### src/rtl/updown_seq_ctrl.sv
// Up/down sweep sequencer: counts lo->hi, dwells at each end, single or continuous.
// Optional pause input enabled by defining UDSEQ_PAUSE_EN.
module updown_seq_ctrl #(
   parameter int unsigned WIDTH   = 3,
   parameter int unsigned DWELL_W = 4
) (
   input  logic               clk,
   input  logic               rst,
   input  logic               start,
`ifdef UDSEQ_PAUSE_EN
   input  logic               pause,
`endif
   input  logic               stop,
   input  logic [WIDTH-1:0]   lo,
   input  logic [WIDTH-1:0]   hi,
   input  logic [DWELL_W-1:0] dwell,
   input  logic               mode,
   output logic [WIDTH-1:0]   cnt,
   output logic               dir,
   output logic               busy,
   output logic               done,
   output logic               err
);

   typedef enum logic [2:0] {IDLE, UP, TOP_HOLD, DOWN, BOT_HOLD} state_t;

   state_t             state, state_n;
   logic [WIDTH-1:0]   cnt_n, lo_q, lo_n, hi_q, hi_n;
   logic [DWELL_W-1:0] dcnt, dcnt_n, dwell_q, dwell_n;
   logic               mode_q, mode_n, dir_n, busy_n, done_n, err_n;
   logic [WIDTH-1:0]   cnt_inc, cnt_dec, hi_m1, lo_p1;
   logic               pause_c;

`ifdef UDSEQ_PAUSE_EN
   assign pause_c = pause;
`else
   assign pause_c = 1'b0;
`endif

   // Bounds never wrap while busy since cnt stays within [lo, hi]
   assign cnt_inc = cnt + WIDTH'(1);
   assign cnt_dec = cnt - WIDTH'(1);
   assign hi_m1   = hi_q - WIDTH'(1);
   assign lo_p1   = lo_q + WIDTH'(1);

   always_ff @(posedge clk) begin
      if (rst) begin
         state   <= IDLE;
         cnt     <= '0;
         dcnt    <= '0;
         lo_q    <= '0;
         hi_q    <= '0;
         dwell_q <= '0;
         mode_q  <= 1'b0;
         dir     <= 1'b0;
         busy    <= 1'b0;
         done    <= 1'b0;
         err     <= 1'b0;
      end else begin
         state   <= state_n;
         cnt     <= cnt_n;
         dcnt    <= dcnt_n;
         lo_q    <= lo_n;
         hi_q    <= hi_n;
         dwell_q <= dwell_n;
         mode_q  <= mode_n;
         dir     <= dir_n;
         busy    <= busy_n;
         done    <= done_n;
         err     <= err_n;
      end
   end

   always_comb begin
      state_n = state;
      cnt_n   = cnt;
      dcnt_n  = dcnt;
      lo_n    = lo_q;
      hi_n    = hi_q;
      dwell_n = dwell_q;
      mode_n  = mode_q;
      done_n  = 1'b0;
      err_n   = 1'b0;

      case (state)
         IDLE: begin
            if (!stop && start) begin
               if (lo < hi) begin
                  lo_n    = lo;
                  hi_n    = hi;
                  dwell_n = dwell;
                  mode_n  = mode;
                  cnt_n   = lo;
                  state_n = UP;
               end else begin
                  err_n = 1'b1;
               end
            end
         end
         UP: begin
            cnt_n = cnt_inc;
            if (cnt_inc == hi_q) begin
               state_n = TOP_HOLD;
               dcnt_n  = dwell_q;
            end
         end
         TOP_HOLD: begin
            if (dcnt == '0) begin
               cnt_n = hi_m1;
               if (hi_m1 == lo_q) begin
                  state_n = BOT_HOLD;
                  dcnt_n  = dwell_q;
               end else begin
                  state_n = DOWN;
               end
            end else begin
               dcnt_n = dcnt - DWELL_W'(1);
            end
         end
         DOWN: begin
            cnt_n = cnt_dec;
            if (cnt_dec == lo_q) begin
               state_n = BOT_HOLD;
               dcnt_n  = dwell_q;
            end
         end
         BOT_HOLD: begin
            if (dcnt == '0) begin
               if (mode_q) begin
                  state_n = IDLE;
                  done_n  = 1'b1;
               end else begin
                  cnt_n = lo_p1;
                  if (lo_p1 == hi_q) begin
                     state_n = TOP_HOLD;
                     dcnt_n  = dwell_q;
                  end else begin
                     state_n = UP;
                  end
               end
            end else begin
               dcnt_n = dcnt - DWELL_W'(1);
            end
         end
         default: state_n = IDLE;
      endcase

      // Abort beats any natural transition; pause freezes everything in place
      if (state != IDLE) begin
         if (stop) begin
            state_n = IDLE;
            cnt_n   = cnt;
            dcnt_n  = dcnt;
            done_n  = 1'b0;
         end else if (pause_c) begin
            state_n = state;
            cnt_n   = cnt;
            dcnt_n  = dcnt;
            done_n  = 1'b0;
         end
      end

      dir_n  = (state_n == UP) || (state_n == TOP_HOLD);
      busy_n = (state_n != IDLE);
   end

endmodule

### config.mk
export PLATFORM = ihp-sg13g2
export DESIGN_NAME = updown_seq_ctrl
export DESIGN_NICKNAME = d
export VERILOG_FILES = /design/src/rtl/updown_seq_ctrl.sv
export SDC_FILE = /design/constraint.sdc
export NUM_CORES = 1
export LEC_CHECK = 0
export ABC_AREA = 1
export BUFFER_PORTS_ARGS = -buffer_cell sg13g2_buf_4
export CAP_MARGIN = 20
export CORE_AREA = 22 22 107 110
export CTS_CLUSTER_DIAMETER = 150
export CTS_CLUSTER_SIZE = 5
export DETAILED_ROUTE_END_ITERATION = 6
export DIE_AREA = 0 0 129 132
export PLACE_DENSITY = 0.64
export SYNTH_ARGS = -nofsm -noshare
export SYNTH_HDL_FRONTEND = slang
export SYNTH_SLANG_ARGS = --single-unit
### constraint.sdc
create_clock -name clk -period 3.2 [get_ports clk]
set_input_delay 0.64 -clock clk [delete_from_list [all_inputs] [get_ports clk]]
set_output_delay 0.64 -clock clk [all_outputs]
set_load 0.02 [all_outputs]
==> reports/qor.csv, run 1 <==
metric;value;unit
p_int;0.000533;W
dpl.hpwl;4580;microns
layout_min_cycle_time;1.56;ns
drc_errors;0;
maxCapViolCount;0;
skew;0.00697;ns
gr-total-overflow;0;
cts_setup_buffers;0;
core;0.00734;sq mm
io_buffers;21;
via_per_inst;5.21;
initial_core_util;0.426;
die_w;129;microns
power_frac_seq;0.677;
yosys_warnings;1;
setup_viol;0;
grt_pass1_vias;1538;
startpoint_type;input pin;
max_freq;640;MHz
cts_hold_buffers;0;
p_sw_frac;0.194;
tap_cells;0;
vias;1542;
final_area;0.00370;sq mm
slew_violations;0;
crit_type;input pin to flop;
drt_iter0_drc;53;
chipHeight;132;microns
wl_per_cell;18.5;microns
wl;5480;microns
die_area;0.0170;sq mm
syn_area_per_cell;12.9;sq um
p_leak;239;nW
diodes;0;
fp-row-count;23;
antenna_found_initial;0;
placed_area;0.00361;sq mm
fin_setup_tns;0;ns
p_comb_frac;0.124;
synthTopCellsByArea;dfrbpq_1 39%, nand2_1 7.7%, o21ai_1 7.3%;
io_pins;22;
yosysTopAreaCell;dfrbpq_1;
htree_levels;2;
drv_fanout;0;
multi_input_area;0.00161;sq mm
rsz0062_at_grt;no;
syn_inst;242;
cpPeakStageDelay;0.21;ns
cts_buffers;5;
synth_top_area_frac;0.392;
area_delta_synth_final;18.2;%
tightest_slew;0.315;ns
ys_ff_latch;25;
hp-class;flop to flop;
p_total;0.000661;W
place_congestion;0.500;
synthesis.area;0.00313;sq mm
p_sw;0.000128;W
finalHoldWorstSlack;0.304;ns
cts_tree;done;
max_slew_margin;0.874;
wl_metal4;47;microns
pwr-share-clk;0.198;
nNetsFinal;310;
postLayoutCoreUtil;0.503;
clk_latency;0.19;ns
arrival;1.64;ns
end_kind;flop;
drtAntennaViolNets;0;
vdd_drop_max;0.00175;V
clkTransAtPathRegs;0.05;ns
power.density;179;mW/mm^2
grtUsageTotal;0.0467;
drtPass1Iterations;4;
grt_max_degree;9;
fillers;463;
cp_max_fo;7;
register_area;0.00122;sq mm
fin_crit_sh;0.489;
status;complete, no violations;
grt_pass1_wl;8910;microns
cts-root-buf;buf_4;
drive_above_1_share;0.236;
critPathRequiredTime;3.27;ns
cts_sinks;25;
dr_wl_metal3;2350;microns
hold_viol;0;
wl_metal2;3080;microns
worstPathCellList;buf_4, inv_1, nand2_1, nand3_1, nand3_1, nand2_1, nor2_1, inv_1, nor2b_1, a21oi_2, nor2_2, nor2b_1;
ff2ff_setup_slack;1.77;ns
cts_resized;0;
cp_slowest_cell;nor2_1;
synth_cell_type_count;26;
yosysSeqAreaShare;0.392;
clock_path_buffers;2;
[path summary, 6_finish.rpt]
path | cells after the start | to | startpoint
min | 2 | dwell_q[1]$_SDFFE_PP0P_ | dwell_q[1]$_SDFFE_PP0P_
min reg2reg | 2 | dwell_q[1]$_SDFFE_PP0P_ | dwell_q[1]$_SDFFE_PP0P_
max | 12 | dir$_SDFF_PP0_ | hi[1]
max reg2reg | 11 | dcnt[0]$_SDFFE_PP0P_ | cnt[0]$_SDFFE_PP0P_
[stage by stage]
step           worst slack, ns  cells
2_1_floorplan             1.79    266
4_1_cts                   1.62    296
3_3_place_gp              1.47    288
5_1_grt                   1.49    296
6_report                  1.64    296
3_5_place_dp              1.41    288
[critical path, delay by kind of cell]
kind	cells	cell delay (ns)
and+or+nand+nor	8	0.64
buffers and inverters	3	0.28
AOI/OAI and AO/OA	1	0.09
[sequential cells by signal (all words and copies together) (netlist names)]
register,cells
hi_q,3
dwell_q,4
mode_q,1
state,3
err,1
cnt,3
busy,1
dcnt,4
lo_q,3
done,1
dir,1
[layer usage]
layer,track usage,vias up,part of all wire
Metal5,0,-,0
Metal4,0,0,0.0086
Metal3,0.0736,15,0.43
Metal2,0.118,644,0.56
Metal1,-,883,-
[power groups by stage]
stage | Sequential, W | Clock, W | Combinational, W
after global placement | 0.000454 | 0 | 0.0000820
after CTS | 0.000448 | 0.000135 | 0.0000828
after detailed placement | 0.000454 | 0 | 0.0000825
final | 0.000448 | 0.000131 | 0.0000823
after global routing | 0.000449 | 0.000146 | 0.0000932
after floorplan | 0.000453 | 0 | 0.0000544
[cells in the final DEF (no fill, tap or decap), types with 2 or more instances in the layout]
master and instances:
nor4_1 2, nor2b_1 3, inv_1 36, nand2_1 33
buf_4 26, xor2_1 2, nor2_1 13, o21ai_1 25
nor3_2 4, nor3_1 10, inv_2 8, dfrbpq_1 25
inv_4 2, xnor2_1 5, a21oi_2 3, buf_1 4
tiehi 25, nand2_2 14, nand3_1 21, a21oi_1 18
nor2_2 11
[cell families after synthesis]
| group | after synthesis | synth area share |
|---|---|---|
| compound gates | 48 | 0.147 |
| simple gates | 115 | 0.335 |
| buf+inv | 46 | 0.0917 |
| xor+xnor | 7 | 0.0325 |
| flops | 25 | 0.392 |
| other cells | 1 | 0.00232 |
[area by class of cell]
| cell class | count | share of cell area |
|---|---|---|
| Clock buffer | 5 | 0.0196 |
| Clock inverter | 3 | 0.00442 |
| Inverter | 43 | 0.0702 |
| Multi-Input combinational cell | 170 | 0.435 |
| Sequential cell | 25 | 0.331 |
| Tie cell | 25 | 0.0491 |
| Timing Repair Buffer | 25 | 0.0903 |
[Yosys cell counts (all sizes together)]
cell    count
nand2      47
nor4        2
a221oi      1
xor2        2
buf         3
dfrbpq     25
inv        43
xnor2       5
nand2b      2
nor2       24
nor2b       4
nand3      21
o21ai      25
tiehi       1
a21oi      21
and2        1
a22oi       1
nor3       14
Power figures use the tool's default switching activity.
==> run 2, diff against run 1 <==
==> constraint.sdc (replaced) <==
create_clock -name clk -period 1.63 [get_ports clk]
set_input_delay 0.326 -clock clk [delete_from_list [all_inputs] [get_ports clk]]
set_output_delay 0.326 -clock clk [all_outputs]
set_load 0.02 [all_outputs]
==> reports/qor.csv, run 2 (synthesis results as in run 1) <==
metric;value;unit;change
clkTransAtPathRegs;0.05;ns;about the same
power.density;353;mW/mm^2;+97%
end_kind;flop;;
dpl.hpwl;4800;microns;+4.7%
startpoint_type;flop;;
io_buffers;21;;unchanged
hold_viol;0;;unchanged
clk_latency;0.19;ns;about the same
drive_above_1_share;0.236;;unchanged
layout_min_cycle_time;1.37;ns;
hp-class;input pin to flop;;
crit_type;flop to flop;;
tap_cells;0;;unchanged
grt_max_degree;9;;unchanged
placed_area;0.00361;sq mm;unchanged
grtUsageTotal;0.0489;;+0.00211
vias;1571;;+1.9%
chipHeight;132;microns;unchanged
die_area;0.0170;sq mm;unchanged
layout_commonest_cell;inv_1;;
drtAntennaViolNets;0;;unchanged
max_slew_margin;0.882;;+0.00738
cts-root-buf;buf_4;;
cts_sinks;25;;unchanged
final_area;0.00370;sq mm;unchanged
grt_pass1_vias;1610;;+4.7%
fin_crit_sh;0.844;;
wl_per_cell;19.1;microns;+3.1%
arrival;1.45;ns;-0.19 ns
cts_resized;0;;unchanged
cp_max_fo;7;;unchanged
drt_iter0_drc;63;;+19%
drv_fanout;0;;unchanged
via_per_inst;5.31;;+1.9%
max_freq;727;MHz;
slew_violations;0;;unchanged
area_delta_synth_final;18.2;%;unchanged
cts_setup_buffers;0;;unchanged
cts_tree;done;;
grt_pass1_wl;9450;microns;+6.1%
cts_buffers;5;;unchanged
rsz0062_at_grt;no;;
p_leak;238;nW;-0.66%
status;complete, no violations;;
cts_hold_buffers;0;;unchanged
reg.largest.list;dcnt (4), dwell_q (4);;
antenna_found_initial;0;;unchanged
critPathRequiredTime;1.71;ns;-1.56 ns
diodes;0;;unchanged
io_pins;22;;unchanged
maxCapViolCount;0;;unchanged
place_congestion;0.508;;+1.5%
htree_levels;2;;unchanged
core;0.00734;sq mm;unchanged
initial_core_util;0.426;;unchanged
wl;5650;microns;+3.1%
layout_common_cells;36 x inv_1, 33 x nand2_1, 26 x buf_4;;
nNetsFinal;310;;unchanged
tightest_slew;0.297;ns;-0.0185 ns
setup_viol;0;;unchanged
drtPass1Iterations;4;;unchanged
clock_path_buffers;2;;unchanged
gr-total-overflow;0;;unchanged
fp-row-count;23;;unchanged
vdd_drop_max;0.00215;V;+23%
skew;0.00494;ns;-0.00203 ns
fin_setup_tns;0;ns;unchanged
drc_errors;0;;unchanged
die_w;129;microns;unchanged
run 2: cell counts in the layout (fill, tap and decap cells not counted):
No cell type changed its count.
run 2: layer usage:
metal | global-route usage | routed length [microns] | up-vias
Metal5 | 0 | 0 | -
Metal2 | 0.130 | 3290 | 669
Metal1 | - | - | 882
Metal4 | 0 | 58 | 0
Metal3 | 0.0719 | 2300 | 20
run 2: worst max-delay path: stages, from the launching register on:
cell and delay (ns):
dfrbpq_1 0.31, nand2_2 0.12, nand2_2 0.05, nand2_2 0.08, xnor2_1 0.11, nor2_2 0.11, nor3_1 0.07, nor2_2 0.14
nand2_2 0.13, nand2b_2 0.06, nand2_2 0.05, nor2_2 0.04
run 2: path summary, 6_finish.rpt:
kind	from	endpoint	slack, ns	cells past startpoint
max	lo_q[0]$_SDFFE_PP0P_	dcnt[0]$_SDFFE_PP0P_	0.26	11
min reg2reg	dwell_q[1]$_SDFFE_PP0P_	dwell_q[1]$_SDFFE_PP0P_	0.30	2
min	rst	dcnt[2]$_SDFFE_PP0P_	0.28	2
max reg2reg	lo_q[0]$_SDFFE_PP0P_	dcnt[0]$_SDFFE_PP0P_	0.26	11
run 2: where the power goes:
| group | internal (W) | switching, W |
|---|---|---|
| Combinational | 0.0000680 | 0.0000953 |
| Sequential | 0.000858 | 0.0000209 |
| Clock | 0.000119 | 0.000143 |
run 2: cell type report:
| type | instances | area (sq um) |
|---|---|---|
| flip-flops and latches | 25 | 1220 |
| inverters | 43 | 259 |
| tie cells | 25 | 181 |
| repair buffers | 25 | 334 |
| clock buffers | 5 | 72.6 |
| clock inverters | 3 | 16.3 |
| multi-input cells | 170 | 1610 |
| fillers | 475 | 3650 |
run 2: metrics by stage:
step / setup slack, ns / hold slack, ns / instances / util / power [W]
floorplan: 0.393 / 0.271 / 266 / - / 0.000997
global placement: 0.209 / 0.288 / 288 / 0.491 / 0.00105
detailed placement: 0.186 / 0.291 / 288 / 0.491 / 0.00105
CTS: 0.251 / 0.274 / 296 / 0.503 / 0.00131
global route: 0.108 / 0.270 / 296 / 0.503 / 0.00135
finish: 0.255 / 0.277 / 296 / 0.503 / 0.00130
==> run 3, diff against run 2 <==
==> constraint.sdc (replaced) <==
create_clock -name clk -period 1.27 [get_ports clk]
set_input_delay 0.254 -clock clk [delete_from_list [all_inputs] [get_ports clk]]
set_output_delay 0.254 -clock clk [all_outputs]
set_load 0.02 [all_outputs]
==> reports/qor.csv, run 3 (synthesis results as in run 1) <==
metric;value;unit;change
drt_iter0_drc;66;;+4.8%
cts_tree;done;;
power_frac_seq;0.658;;-0.016
slew_violations;0;;unchanged
area_delta_synth_final;30.4;%;
chipHeight;132;microns;unchanged
cts-root-buf;buf_4;;
grt_max_degree;9;;unchanged
drc_errors;0;;unchanged
nNetsFinal;348;;+12%
layout_min_cycle_time;1.24;ns;-0.137 ns
pwr-share-clk;0.192;;-0.009
p_leak;218;nW;-8.1%
worst_slack;0.0323;ns;-0.223 ns
die_w;129;microns;unchanged
diodes;0;;unchanged
reg2regPathDepth;14;;+3
end_kind;flop;;
reg.largest.list;dcnt (4), dwell_q (4);;
io_pins;22;;unchanged
p_int;0.00137;W;+31%
crit_type;flop to flop;;
hold_viol;0;;unchanged
place_congestion;0.502;;-1.3%
max_freq;808;MHz;+11%
initial_core_util;0.426;;unchanged
via_per_inst;5.07;;-4.4%
p_comb_frac;0.150;;+0.025
status;complete, no violations;;
fp-row-count;23;;unchanged
drtAntennaViolNets;0;;unchanged
power.density;420;mW/mm^2;+19%
core;0.00734;sq mm;unchanged
holdPathStages;2;;unchanged
clock_path_buffers;2;;unchanged
p_sw_frac;0.198;;-0.000299
dpl.hpwl;4960;microns;+3.4%
wl;6100;microns;+7.9%
p_sw;0.000340;W;+31%
layout_commonest_cell;buf_1;;
final_cells;334;;+13%
critPathRequiredTime;1.35;ns;-0.36 ns
drtPass1Iterations;4;;unchanged
grt_pass1_wl;10100;microns;+6.5%
skew;0.00555;ns;+0.000612 ns
cp_max_fo;5;;-2
rsz0062_at_grt;yes;;
dp_cells;318;;+10%
fin_crit_sh;0.975;;+0.131
hp-class;input pin to flop;;
tightest_slew;0.244;ns;-0.0524 ns
htree_levels;2;;unchanged
cts_sinks;25;;unchanged
clk_latency;0.20;ns;about the same
antenna_found_initial;0;;unchanged
grt_pass1_vias;1678;;+4.2%
drv_fanout;0;;unchanged
die_area;0.0170;sq mm;unchanged
cts_buffers;5;;unchanged
cts_hold_buffers;0;;unchanged
vdd_drop_max;0.00412;V;+92%
layout_common_cells;36 x buf_1, 34 x inv_1, 27 x nand2_1;;
arrival;1.31;ns;-0.14 ns
grtUsageTotal;0.0519;;+0.00308
vias;1694;;+7.8%
maxCapViolCount;0;;unchanged
clkTransAtPathRegs;0.05;ns;about the same
setup_viol;0;;unchanged
gr-total-overflow;0;;unchanged
max_slew_margin;0.903;;+0.0209
post-place-ws;-0.0203;ns;-0.206 ns
io_buffers;21;;unchanged
drive_above_1_share;0.284;;+0.0479
startpoint_type;flop;;
tap_cells;0;;unchanged
wl_per_cell;18.2;microns;-4.4%
p_total;0.00171;W;+31%
-- run 3: changes by cell type in the layout (fill, tap and decap cells not counted), moves of 4 or more --
| cell | change |
|---|---|
| buf_1 | +32 |
| nand2_1 | -6 |
| dfrbpq_2 | +6 |
| nand2_2 | +6 |
| dfrbpq_1 | -6 |
| buf_2 | +4 |
-- run 3: power groups by stage --
stage / sequential [W] / combinational [W] / clock [W]
6_report: 0.00113 / 0.000258 / 0.000328
5_1_grt: 0.00113 / 0.000290 / 0.000368
4_1_cts: 0.00113 / 0.000245 / 0.000342
2_1_floorplan: 0.00114 / 0.000137 / 0
3_3_place_gp: 0.00114 / 0.000242 / 0
3_5_place_dp: 0.00114 / 0.000243 / 0
-- run 3: critical path: stages, from the launching register on --
cell      delay (ns)
dfrbpq_2        0.23
inv_4           0.04
nand2_2         0.06
nand2_2         0.08
nand2_2         0.05
nand2_2         0.05
nor2_2          0.06
nand2_1         0.07
nand2_2         0.04
nand2_2         0.05
nor2_2          0.11
buf_2           0.12
nand2_1         0.05
nand2_1         0.04
nor2b_1         0.08
-- run 3: worst paths after layout --
check	from	to	slack, ns
min reg2reg	dwell_q[1]$_SDFFE_PP0P_	dwell_q[1]$_SDFFE_PP0P_	0.31
max	cnt[0]$_SDFFE_PP0P_	dir$_SDFF_PP0_	0.03
max reg2reg	cnt[0]$_SDFFE_PP0P_	dir$_SDFF_PP0_	0.03
min	rst	dcnt[2]$_SDFFE_PP0P_	0.21
-- run 3: repair_timing --
action                     in CTS  in global routing
pin swaps                       2                 10
setup buffers                   0                  8
resized for setup               5                 15
cloned                          0                  0
setup endpoints to repair       4                 20
-- run 3: final cells by class --
cell class,instances,area (sq um)
fillers,455,3270
multi-input cells,170,1650
flip-flops and latches,25,1240
repair buffers,63,650
inverters,43,267
tie cells,25,181
clock buffers,5,72.6
clock inverters,3,16.3
-- run 3: stage by stage --
step	TNS [ns]	hold slack [ns]	cell area, sq um	util
after floorplan	0	0.271	3300	-
after detailed placement	-0.0318	0.297	3860	0.526
after global routing	-0.480	0.195	4080	0.555
final	0	0.207	4080	0.555
after CTS	0	0.200	3960	0.539
after global placement	0	0.290	3860	0.526
-- run 3: metal layers --
| layer | vias up | share of wire | wire length [microns] | track usage |
|---|---|---|---|---|
| Metal1 | 961 | - | - | - |
| Metal2 | 697 | 0.58 | 3510 | 0.139 |
| Metal3 | 36 | 0.40 | 2440 | 0.0755 |
| Metal4 | 0 | 0.024 | 145 | 0 |
| Metal5 | - | 0 | 0 | 0 |
